File: src/rtl/led_breath_pwm_if.sv
// Sequencer-facing signal bundle of led_breath_pwm: target levels in, LED drive and ramp status out.
interface led_breath_pwm_if #(
  parameter int CH = 4
);
  logic [CH-1:0] level_in;
  logic [CH-1:0] led_pwm;
  logic [CH-1:0] ramping;

  modport master (output level_in, input led_pwm, input ramping);
  modport slave  (input level_in, output led_pwm, output ramping);
endinterface

File: src/rtl/led_breath_pwm.sv
// Per-channel PWM fade-in/fade-out ("breathing") of sequencer on/off levels.
// Define GAMMA_EN for a quadratic perceptual duty curve; default is linear with no multiplier.
module led_breath_pwm #(
  parameter int CH       = 4,
  parameter int PWM_BITS = 8,
  parameter int STEP_DIV = 195_312
) (
  input logic            clk,
  input logic            rst_n,
  led_breath_pwm_if.slave bus
);
  localparam logic [PWM_BITS-1:0] DUTY_MAX  = '1;
  localparam logic [PWM_BITS-1:0] DUTY_PRE  = DUTY_MAX - 1'b1;
  localparam logic [PWM_BITS-1:0] DUTY_ONE  = PWM_BITS'(1);
  localparam int                  PRESC_W   = (STEP_DIV > 1) ? $clog2(STEP_DIV) : 1;
  localparam logic [PRESC_W-1:0]  PRESC_END = PRESC_W'(STEP_DIV - 1);

  typedef enum logic [1:0] {S_OFF, S_RISE, S_ON, S_FALL} ramp_state_e;

  logic [CH-1:0]       level_q;
  logic [PRESC_W-1:0]  presc;
  logic [PWM_BITS-1:0] pwm_cnt;
  logic [PWM_BITS-1:0] pwm_cnt_next;
  logic                tick;
  logic                wrap;

  ramp_state_e         state      [CH];
  ramp_state_e         state_next [CH];
  logic [PWM_BITS-1:0] duty       [CH];
  logic [PWM_BITS-1:0] duty_next  [CH];
  logic [PWM_BITS-1:0] cmp        [CH];
  logic [PWM_BITS-1:0] cmp_next   [CH];
  logic [CH-1:0]       led_q;
  logic [CH-1:0]       led_next;
  logic [CH-1:0]       ramping_c;

  function automatic logic [PWM_BITS-1:0] eff_of(input logic [PWM_BITS-1:0] c);
`ifdef GAMMA_EN
    logic [2*PWM_BITS-1:0] sq;
    sq = {{PWM_BITS{1'b0}}, c} * {{PWM_BITS{1'b0}}, c};
    return sq[2*PWM_BITS-1:PWM_BITS];
`else
    return c;
`endif
  endfunction

  assign tick         = (presc == PRESC_END);
  assign wrap         = (pwm_cnt == DUTY_MAX);
  assign pwm_cnt_next = pwm_cnt + 1'b1;

  // NOTE: state registers use non-blocking (<=) so every flop samples pre-edge values.
  always_ff @(posedge clk or negedge rst_n) begin
    if (!rst_n) begin
      level_q <= '0;
      presc   <= '0;
      pwm_cnt <= '0;
    end else begin
      level_q <= bus.level_in;
      presc   <= tick ? '0 : presc + 1'b1;
      pwm_cnt <= pwm_cnt_next;
    end
  end

  // Ramp FSMs. A reversal or a ramp leaving a limit consumes the coinciding tick.
  // A ramp that starts already at its end limit (reversed before any step) settles on the next tick.
  always_comb begin
    for (int i = 0; i < CH; i++) begin
      // NOTE: defaults first so no path leaves a variable unassigned (no latch).
      state_next[i] = state[i];
      duty_next[i]  = duty[i];
      unique case (state[i])
        S_OFF:  if (level_q[i]) state_next[i] = S_RISE;
        S_RISE: begin
          if (!level_q[i]) begin
            state_next[i] = S_FALL;
          end else if (tick) begin
            if (duty[i] != DUTY_MAX) duty_next[i] = duty[i] + 1'b1;
            if (duty[i] >= DUTY_PRE) state_next[i] = S_ON;
          end
        end
        S_ON:   if (!level_q[i]) state_next[i] = S_FALL;
        S_FALL: begin
          if (level_q[i]) begin
            state_next[i] = S_RISE;
          end else if (tick) begin
            if (duty[i] != '0) duty_next[i] = duty[i] - 1'b1;
            if (duty[i] <= DUTY_ONE) state_next[i] = S_OFF;
          end
        end
        default: state_next[i] = S_OFF;
      endcase
    end
  end

  // The compare value is taken at the period boundary; the LED bit is computed from the value cmp
  // will hold in the coming cycle, so each period shows exactly eff high cycles starting at count 0.
  always_comb begin
    for (int i = 0; i < CH; i++) begin
      cmp_next[i]  = wrap ? duty[i] : cmp[i];
      led_next[i]  = (cmp_next[i] == DUTY_MAX) || (pwm_cnt_next < eff_of(cmp_next[i]));
      ramping_c[i] = (state[i] == S_RISE) || (state[i] == S_FALL);
    end
  end

  // NOTE: these arrays are control state (a few flops per channel), so they take the async reset.
  always_ff @(posedge clk or negedge rst_n) begin
    if (!rst_n) begin
      for (int i = 0; i < CH; i++) begin
        state[i] <= S_OFF;
        duty[i]  <= '0;
        cmp[i]   <= '0;
      end
      led_q <= '0;
    end else begin
      for (int i = 0; i < CH; i++) begin
        state[i] <= state_next[i];
        duty[i]  <= duty_next[i];
        cmp[i]   <= cmp_next[i];
      end
      led_q <= led_next;
    end
  end

  assign bus.led_pwm = led_q;
  assign bus.ramping = ramping_c;
endmodule
File: src/flat_wrapper.sv
// flat-port wrapper written by rule: the top's interface ports become plain ports
module led_breath_pwm_flat 
#(
  parameter int CH       = 4,
  parameter int PWM_BITS = 8,
  parameter int STEP_DIV = 195_312
)
  (clk, rst_n, bus_level_in, bus_led_pwm, bus_ramping);
  led_breath_pwm_if #(.CH(CH)) bus_i ();
  input logic clk;
  input logic rst_n;
  input wire logic [$bits(bus_i.level_in)-1:0] bus_level_in;
  output wire logic [$bits(bus_i.led_pwm)-1:0] bus_led_pwm;
  output wire logic [$bits(bus_i.ramping)-1:0] bus_ramping;
  assign bus_i.level_in = bus_level_in;
  assign bus_led_pwm = bus_i.led_pwm;
  assign bus_ramping = bus_i.ramping;
  led_breath_pwm #(.CH(CH), .PWM_BITS(PWM_BITS), .STEP_DIV(STEP_DIV)) u_core (.clk(clk), .rst_n(rst_n), .bus(bus_i));
endmodule
File: config.mk
export PLATFORM = asap7
export DESIGN_NAME = led_breath_pwm_flat
export DESIGN_NICKNAME = d
export VERILOG_FILES = /design/src/rtl/led_breath_pwm_if.sv /design/src/rtl/led_breath_pwm.sv /design/src/flat_wrapper.sv
export SDC_FILE = /design/constraint.sdc
export NUM_CORES = 1
export LEC_CHECK = 0
export BUFFER_PORTS_ARGS = -buffer_cell BUFx2_ASAP7_75t_R
export CAP_MARGIN = 20
export CORE_MARGIN = 1
export CORE_UTILIZATION = 33
export CORNER = TC
export DETAILED_ROUTE_END_ITERATION = 7
export PLACE_DENSITY = 0.59
export REMOVE_ABC_BUFFERS = 1
export SLEW_MARGIN = 30
export SYNTH_ARGS = -nofsm -noshare
export SYNTH_HDL_FRONTEND = slang
export SYNTH_SLANG_ARGS = --single-unit
File: constraint.sdc
# times in ps, capacitances in fF
create_clock -name clk -period 470 [get_ports clk]
set_clock_uncertainty 15 [all_clocks]
set_input_delay 94 -clock clk [delete_from_list [all_inputs] [get_ports clk]]
set_output_delay 94 -clock clk [all_outputs]
set_load 2 [all_outputs]
# Word level (Yosys, flattened, before mapping)

Cells that the tools add are included.

Register bits: 106
Bits of input ports: 6
Output and inout port bits: 8
Logic and storage cells: 205

Add/subtract/negate cells: 10
Order comparisons: 12
Equal/unequal tests: 70
Mux-type cells: 69
Reduce and logical (&&, ||, !) cells: 28

Operator list:

| kind                  | number |
|---|---|
| $mux 8                | 28 |
| $mux 2                | 32 |
| $pmux 8 s2            | 4 |
| $ne 2x1->1 const B    | 24 |
| $add 8x1->8 const B   | 5 |
| $eq 8x8->1 const B    | 5 |
| $ge 8x8->1 const B    | 4 |
| $le 8x1->1 const B    | 4 |
| $lt 8x8->1            | 4 |
| $ne 8x8->1 const B    | 4 |
| $pmux 2 s4            | 4 |
| $reduce_bool 8->1     | 4 |
| $sub 8x1->8 const B   | 4 |
| $reduce_and 7->1      | 4 |
| $ne 3x1->1 const B    | 8 |
| $ne 3x3->1 const B    | 8 |
| $reduce_and 6->1      | 4 |
| $add 18x1->18 const B | 1 |
| $eq 18x18->1 const B  | 1 |
| $mux 18               | 1 |
| $eq 2x2->1 const B    | 8 |
| $ne 2x2->1 const B    | 8 |
| $eq 2x1->1 const B    | 4 |
| $logic_not 2->1       | 4 |
| 2 further kinds       | 12 |

# Longest topological paths before layout

Gate-level depths: netlist of the first run.

Depth in word-level cells: 5
Mapped depth: 10
Gate-level depth less buffers: 6

# Worst setup path before layout of the first run

No wires, ideal clock.

Path kind: register -> register
From: reg u_core.pwm_cnt[1]
To: reg u_core.led_q[2], in the netlist u_core.bus.led_pwm[2]
Setup time: 18.7 ps
Data arrival time: 326.7 ps
Required time: 436.3 ps
Slack: 109.6 ps
Cell stages (with the launch flop): 11
Path buffers: 4
Clock period less this slack: 360.4 ps
Path through: DFFASRHQNx1 BUFx6f OR4x1 BUFx6f OR2x2 BUFx6f BUFx12f OR5x1 NAND2x1 AND5x1 AO21x2

Longest elaborated chain between the ends: 4
Elaborated cells on any way between the ends: 6
Those cells by class: add/sub (1); order compare (1); eq/ne (2); mux (1); reduce/logical (1)

Ends and longest elaborated chain:

| item                                                | line                  | RTL |
|---|---|---|
| start: declaration                                  | led_breath_pwm.sv:22  | `logic [PWM_BITS-1:0] pwm_cnt;` |
| start signal: assignment                            | led_breath_pwm.sv:60  | `pwm_cnt <= pwm_cnt_next;` |
| branches (longest 3 deep; another with $add 8x1->8) | -                     |  |
| $logic_or 1x1->1 *                                  | led_breath_pwm.sv:100 | `led_next[i] = (cmp_next[i] == DUTY_MAX) \|\| (pwm_cnt_next < eff_of(cmp_next[i]));` |
| net u_core.led_next[2]                              | led_breath_pwm.sv:34  | `logic [CH-1:0] led_next;` |
| end signal: assignment                              | led_breath_pwm.sv:120 | `led_q <= led_next;` |
| end: declaration                                    | led_breath_pwm.sv:33  | `logic [CH-1:0] led_q;` |

Mark *: on every way through the listed nets, which the timed path passes.
A chain may end at the register's enable or synchronous reset.

==> results, run 1 <==
- The flow ran to the end, and the final reports show no timing, DRC or antenna violations.
- The overall die width is roughly 19 um.
- The number of endpoints failing setup at the final stage is 0.
- Setup slack closes at 61.56 ps.
- The startpoint identified for the worst register-to-register timing path is u_core.pwm_cnt[5]$_DFF_PN0_.
- The clock insertion delay at the later pin of the skew report is 71 ps.
- The area of the core is 283.8 sq um.
- The share of the Yosys chip area taken by registers is 42.14%.
- The max-slew violation count is 0.
- The post-CTS clock slew at the launch and capture registers of the worst setup and hold paths is 32 ps.
- The start point of the critical path is u_core.pwm_cnt[5]$_DFF_PN0_.
- The number of global-route vias before repair is about 5500.
- The power density over the cells is 4335 mW/mm^2.
- The cell chosen for the clock root is BUFx4.
- Setup total negative slack on the finished layout was measured at 0 ps.
- Timing analysis after detailed placement gives a worst setup slack of a little over 70 ps.
- Summing over every cut layer, the via total after detailed routing is a little over 6000.
- By area the synthesized netlist is led by DFFASRHQNx1 42%, XNOR2x2 7.2%, OA21x2 4.3%.
- Counting tap cells, the placed design contains a total of 844 instances.
- Static timing analysis puts the maximum clock frequency at 2448 MHz.
- The top cell type by area accounts for 42.14% of the synthesized area.
- STA classifies the critical path endpoint as a register.
- The kind of start point of the critical path is a register.
- The number of warning messages in the yosys log is 1.
- The CTS tree is built.
- The reported leakage power is slightly below 80 nW.
- The final layout net count is 741.
- After detailed routing, the number of remaining DRC violations is 0.
- The number of max-cap violations is 0.
- Of all nets on the critical path, the largest fanout is 34.
- The max-slew headroom at the worst pin is 57.74%.
- The signed area change from the synthesized netlist to the final layout is 8.700%.
- The overall track demand over capacity in global routing is 5.926%.
- The wire length per cell is 1.991 um.
- For the worst setup path, the data arrival time is around 450 ps.
- Final hold analysis gives a worst-case slack of 20.89 ps.
- The worst path uses between 80% and 90% of the clock period.
- For this design, the sink count on the clock tree is about 110.
- The number of I/O port buffers is 13.
- The post-synthesis cell type count is 40.
- For this run, asynchronously set or reset flops after synthesis account for 100.0%.
- The kind of path behind the tightest hold check is in -> reg.
- Setup repair after global routing left no endpoint under its margin.
- The endpoint of the lowest-slack register-to-register path is u_core.bus.led_pwm[2]$_DFF_PN0_.
- The vias per cell is 7.161.
- The post-detailed-routing wire length is 1720 um.
- For this design the top-level I/O count stands at 14.
- The critical path class is reg -> reg.
- Entering global routing, the biggest net connects 66 pins.
- For the worst flop-to-flop path, the logic depth is 7.
- The half-perimeter wire length of the detailed placement result is 1168 um.
- The number of DRC markers in iteration 0 is around 200.
- The number of storage elements in the synthesis netlist is 106.
- The largest area contributor in the netlist is DFFASRHQNx1.
- The post-route minimum period is ~410 ps.
- After synthesis, the mean cell area works out to ~0.15 sq um.
- Traced cell by cell, the critical path runs through OR4x1, BUFx3, OA21x2, AOI21x1, AO22x1, OA31x2, AO21x2.
- Among all flip-flop cells after synthesis, the most frequent one is DFFASRHQNx1.
- The initialized floorplan defines 62 standard-cell rows.
- The placed cell area is just over 100 sq um.
- The first global-routing pass estimated 2793 um of wire.
- The slew at the pin closest to its max-slew limit is 135.2 ps.
- Routability-driven placement finished with a final weighted congestion of approximately 0.54.
- The register-to-register setup slack is roughly 62 ps.
- The highest-delay cell along the critical path is DFFASRHQNx1.
- The maximum ir drop on the vdd rail is 1.342 mV.
- The commonest cells after synthesis are 106 x DFFASRHQNx1, 54 x INVx1, 43 x XNOR2x2.
- Synthesis handed over a netlist of 641 instances.
- The iteration count of the initial detailed-routing pass is 4.
- The design area is slightly above 100 sq um.
- The maximum level of the CTS H-tree is 3.
- In this run the worst setup path terminates at u_core.bus.led_pwm[2]$_DFF_PN0_.
- The maximum root-to-sink buffer count is 2.
- The post-route netlist has between 20% and 30% of its cells at a drive strength greater than 1.
- The number of antenna repair diodes is 0.
- For this configuration, the core starts out at a cell density of 33.59%.
- Cells fill between 30% and 40% of the core in the end.
- The overall die area is 360.9 sq um.
- The total overflow reported by the global router is 0.
- The required time reported for the critical path endpoint is between 500 and 600 ps.
- The total count of hold-check failures in the final report is 0.
- The post-route total power is 0.4494 mW.
- On the worst path, the slowest cell contributes a delay of 84 ps.
- The mapped cell area is about 95 sq um.
- From bottom edge to top edge, the die measures 19.00 um.
- The detail route stage leaves a number of antenna-violating nets equal to 0.
- The non-filler instance count after layout is 864.
- The CTS buffer count is 9.
- The most repeated cell in the gate-level netlist after synthesis is DFFASRHQNx1.
-- where the power goes --
part	switching [mW]	internal, mW
clock network	0.0976	0.0512
registers	0.0140	0.170
logic	0.0597	0.0573
total	0.171	0.278
-- per-layer routing --
layer / GRT usage (%) / routed length, um / vias to the layer above
M7: 0 / 0 / -
M6: 0 / 0 / 0
M5: 1.172 / 19 / 0
M4: 1.467 / 91 / 21
M3: 11.38 / 830 / 189
M2: 15.02 / 779 / 3642
M1: - / - / 2335
-- worst min path at each step --
| stage | cells past startpoint | startpoint | endpoint | slack (ps) |
|---|---|---|---|---|
| final | 2 | bus_level_in[3] | u_core.level_q[3]$_DFF_PN0_ | 21 |
| after global routing | 2 | bus_level_in[3] | u_core.level_q[3]$_DFF_PN0_ | 13 |
| after detailed placement | 1 | u_core.cmp[8]$_DFF_PN0_ | u_core.cmp[8]$_DFF_PN0_ | 46 |
| after floorplan | 0 | u_core.presc[0]$_DFF_PN0_ | u_core.presc[0]$_DFF_PN0_ | 42 |
| after CTS | 1 | bus_level_in[3] | u_core.level_q[3]$_DFF_PN0_ | 0.6 |
| after global placement | 1 | u_core.cmp[31]$_DFF_PN0_ | u_core.cmp[31]$_DFF_PN0_ | 46 |
-- critical path: cells and delay by family, from the launching register on --
family | cells | cell delay (ps)
compound gates | 5 | 149
flops | 1 | 84
simple gates | 1 | 72
buf+inv | 1 | 65
-- sequential cells by signal, summed over array words and instances, names as in the netlist --
name and count:
u_core.bus.led_pwm 4, u_core.cmp 32, u_core.duty 32, u_core.level_q 4
u_core.presc 18, u_core.pwm_cnt 8, u_core.state 8
-- what timing repair did --
item	4_1_cts	5_1_grt
endpoints found under the hold margin	0	4
resized for setup	0	0
setup buffers	0	0
hold buffers	0	4
-- cells by family after synthesis --
group	synth area share (%)
flops	42.14
compound gates	20.95
other cells	0.04587
buf+inv	6.804
fa+ha+maj	0.5505
xor+xnor	8.242
simple gates	21.27
-- cell type report --
type | count | area [sq um]
Sequential cell | 106 | 40.18
Multi-Input combinational cell | 432 | 48.64
Tie cell | 106 | 4.636
Fill cell | 1371 | 180.2
Tap cell | 124 | 3.616
Timing Repair Buffer | 26 | 2.100
Clock inverter | 6 | 0.9914
Clock buffer | 10 | 1.123
Inverter | 54 | 2.362
-- placed cells by master (no fill, tap or decap), types with 7 or more instances in the layout --
master / count
AOI21x1: 21
INVx1: 54
NOR2x1: 23
OR2x2: 13
NAND2x1: 26
BUFx4: 9
OR3x1: 42
OR5x1: 10
DFFASRHQNx1: 106
OA21x2: 40
AO21x1: 17
AND3x1: 29
OR4x1: 19
XNOR2x2: 43
OA211x2: 10
BUFx2: 16
AND4x1: 14
TIEHIx1: 106
OA22x2: 7
BUFx3: 9
AO22x1: 8
OAI21x1: 26
AND2x2: 28
Note: power is estimated with default switching activity, not from simulation.
==> inputs of run 2 (changes only) <==
--- a/config.mk
+++ b/config.mk
@@ -11,7 +11,7 @@
 export CORE_UTILIZATION = 33
 export CORNER = TC
 export DETAILED_ROUTE_END_ITERATION = 7
-export PLACE_DENSITY = 0.59
+export PLACE_DENSITY = 0.6
 export REMOVE_ABC_BUFFERS = 1
 export SLEW_MARGIN = 30
 export SYNTH_ARGS = -nofsm -noshare
==> constraint.sdc (replaced) <==
# times in ps, capacitances in fF
create_clock -name clk -period 365 [get_ports clk]
set_clock_uncertainty 15 [all_clocks]
set_input_delay 73 -clock clk [delete_from_list [all_inputs] [get_ports clk]]
set_output_delay 73 -clock clk [all_outputs]
set_load 2 [all_outputs]
==> run 2 against run 1 <==
  * Hold slack got worse by 14 ps
  * Global-route usage about the same
  * Register-to-register slack got worse by 51 ps
  * Largest cell class unchanged
  * Sequential power increased by 24%
  * Sequential share of layout area decreased by 1.5 points
  * Flip-flop and latch count unchanged
  * Non-clock buffer count increased by 49
  * Via count increased by 2.9%
  * Setup slack got worse by 51 ps
  * Design area increased by 4.1%
  * Critical path depth decreased by 2
==> results, run 2 (same netlist as run 1, synthesis figures left out) <==
- The clock insertion delay at the later pin of the skew report is 69 ps (-2 ps).
- The maximum ir drop on the vdd rail came to 1.911 mV (+42%).
- The maximum level of the CTS H-tree is 3 (unchanged).
- The maximum number of pins on one net before global-route repair is 43 (-35%).
- The number of endpoints failing setup at the final stage is 0 (unchanged).
- The post-route total power came to 0.5865 mW (+31%).
- The CTS tree is built.
- The placed cell count is 887 (+5.1%).
- The reg-to-reg critical path startpoint is u_core.presc[12]$_DFF_PN0_.
- The wire length of the first global-routing pass is 2838 um (+1.6%).
- The slew at the pin closest to its max-slew limit is 138.4 ps (+3.142 ps).
- The non-filler instance count after layout is 913 (+5.7%).
- The number of primary I/O pins is 14 (unchanged).
- The arrival time at the worst endpoint is 391 ps (-57 ps).
- The iteration count of the initial detailed-routing pass is 3 (-1).
- The number of antenna repair diodes is 0 (unchanged).
- The number of clock sinks is 106 (unchanged).
- The effective utilization at floorplan was 33.59% (unchanged).
- The start point of the critical path is u_core.presc[12]$_DFF_PN0_.
- The number of antenna-violating nets in the routed design was 0 (unchanged).
- The reported leakage power came to 88.11 nW (+12%).
- The final worst-path setup slack was 10.66 ps (-50.90 ps).
- The share of cells above drive strength 1 is 32.83% (+4.6 points).
- The overall track demand over capacity in global routing is 5.969% (+0.042 points).
- The number of DRC markers in iteration 0 came to 128 (-36%).
- The overall die area came to 360.9 sq um (unchanged).
- The maximum achievable frequency is 2822 MHz (+15%).
- The number of max-cap violations is 0 (unchanged).
- The kind of path behind the tightest hold check is in -> async.
- The post-route fraction of the period consumed by the critical path came to 97.08% (+10 points).
- The flow ran to the end, and the final reports show no timing, DRC or antenna violations.
- The total overflow reported by the global router is 0 (unchanged).
- The max-slew headroom at the worst pin is 56.76% (-0.98 points).
- The wire length per cell was 1.917 um (-3.7%).
- The final weighted congestion in routability-driven placement is 0.5431 (+0.93%).
- The total count of hold-check failures in the final report is 0 (unchanged).
- The CTS buffer count is 9 (unchanged).
- The required time reported for the critical path endpoint came to 402 ps (-108 ps).
- The total via count after detailed routing came to 6364 (+2.9%).
- In the layout the commonest cells are 106 x DFFASRHQNx1, 106 x TIEHIx1, 54 x INVx1.
- The post-detailed-routing wire length is 1750 um (+1.7%).
- The final layout net count came to 790 (+6.6%).
- The half-perimeter wire length of the detailed placement result is 1247 um (+6.8%).
- The floorplan row count was 62 (unchanged).
- The number of I/O port buffers is 13 (unchanged).
- The layout filler cell count is 1380 (+0.66%).
- The vias per cell is 6.970 (-2.7%).
- The post-route minimum period is 354.3 ps (-54.10 ps).
- STA classifies the critical path endpoint as a register.
- The signed area change from the synthesized netlist to the final layout is 13.10%.
- The power density over the cells is 5438 mW/mm^2 (+25%).
- The number of global-route vias before repair was 5844 (+6.5%).
- The area of the core was 283.8 sq um (unchanged).
- The maximum root-to-sink buffer count is 2 (unchanged).
- The residual DRC count was 0 (unchanged).
- The die span in y is 19.00 um (unchanged).
- The final hold slack is 6.450 ps (-14.44 ps).
- The cell chosen for the clock root is BUFx4.
- The overall die width is 19.00 um (unchanged).
- The worst setup path is launched from a register.
- The post-CTS clock slew at the launch and capture registers of the worst setup and hold paths is 33 ps (about the same).
- The register-to-register setup slack was 11 ps (-51 ps).
- In the final layout, the registers with the most flip-flops are u_core.cmp: 32 flops, u_core.duty: 32 flops, u_core.presc: 18 flops.
- The max-slew violation count came to 0 (unchanged).
- Setup repair after global routing left no endpoint under its margin.
- The critical path class is reg -> reg.
- The biggest fanout along the worst timing path was 4 (-88%).
- The worst setup slack before clock tree synthesis was 11.39 ps (-59.79 ps).
-- run 2: repair_timing --
action,4_1_cts,5_1_grt
endpoints found under the setup margin,0,3
setup buffers,0,1
hold buffers,8,1
resized for setup,0,3
endpoints found under the hold margin,8,1
-- run 2: per-layer routing --
metal	share of wire, %	track usage (%)	vias up	wire (um)
M5	1.1	1.094	0	20
M4	4.7	1.262	17	83
M7	0	0	-	0
M6	0	0	0	0
M1	-	-	2433	-
M2	42	14.20	3695	734
M3	52	12.47	219	911
-- run 2: critical path: stages (launching register included) --
cell and delay (ps):
DFFASRHQNx1 74, OR4x1 51, OR5x1 68, OR5x1 62
OR3x1 35, XNOR2x2 29
-- run 2: cell type report --
| cell class | count | area [sq um] | share of cell area (%) |
|---|---|---|---|
| clock buffers | 10 | 1.094 | 1.014 |
| inverters | 54 | 2.362 | 2.190 |
| repair buffers | 75 | 6.459 | 5.989 |
| clock inverters | 6 | 0.8019 | 0.7435 |
| well taps | 124 | 3.616 | 3.353 |
| multi-input cells | 432 | 48.70 | 45.15 |
| flip-flops and latches | 106 | 40.18 | 37.26 |
| tie cells | 106 | 4.636 | 4.299 |
-- run 2: path summary, 6_finish.rpt --
| check | to | cells past startpoint |
|---|---|---|
| worst max register to register | u_core.duty[5]$_DFFE_PN0P_ | 5 |
| worst min-delay path | u_core.state[0]$_DFFE_PN0P_ | 2 |
| worst min register to register | u_core.cmp[8]$_DFF_PN0_ | 1 |
| worst max-delay path | u_core.duty[5]$_DFFE_PN0P_ | 5 |
| min in group clk | u_core.level_q[0]$_DFF_PN0_ | 3 |
| max in group asynchronous | u_core.duty[18]$_DFFE_PN0P_ | 3 |
-- run 2: per-stage QoR --
step                util, %  instance area, sq um  TNS (ps)
floorplan                 -                 95.82     -4789
global placement      37.04                 105.1         0
detailed placement    37.04                 105.1         0
CTS                   37.91                 107.6         0
global route          38.00                 107.8         0
finish                38.00                 107.8         0
-- run 2: where the power goes --
part	switching (mW)	internal [mW]	total [mW]
clock	0.123	0.0641	0.187
combinational	0.0876	0.0819	0.170
sequential	0.0112	0.218	0.229
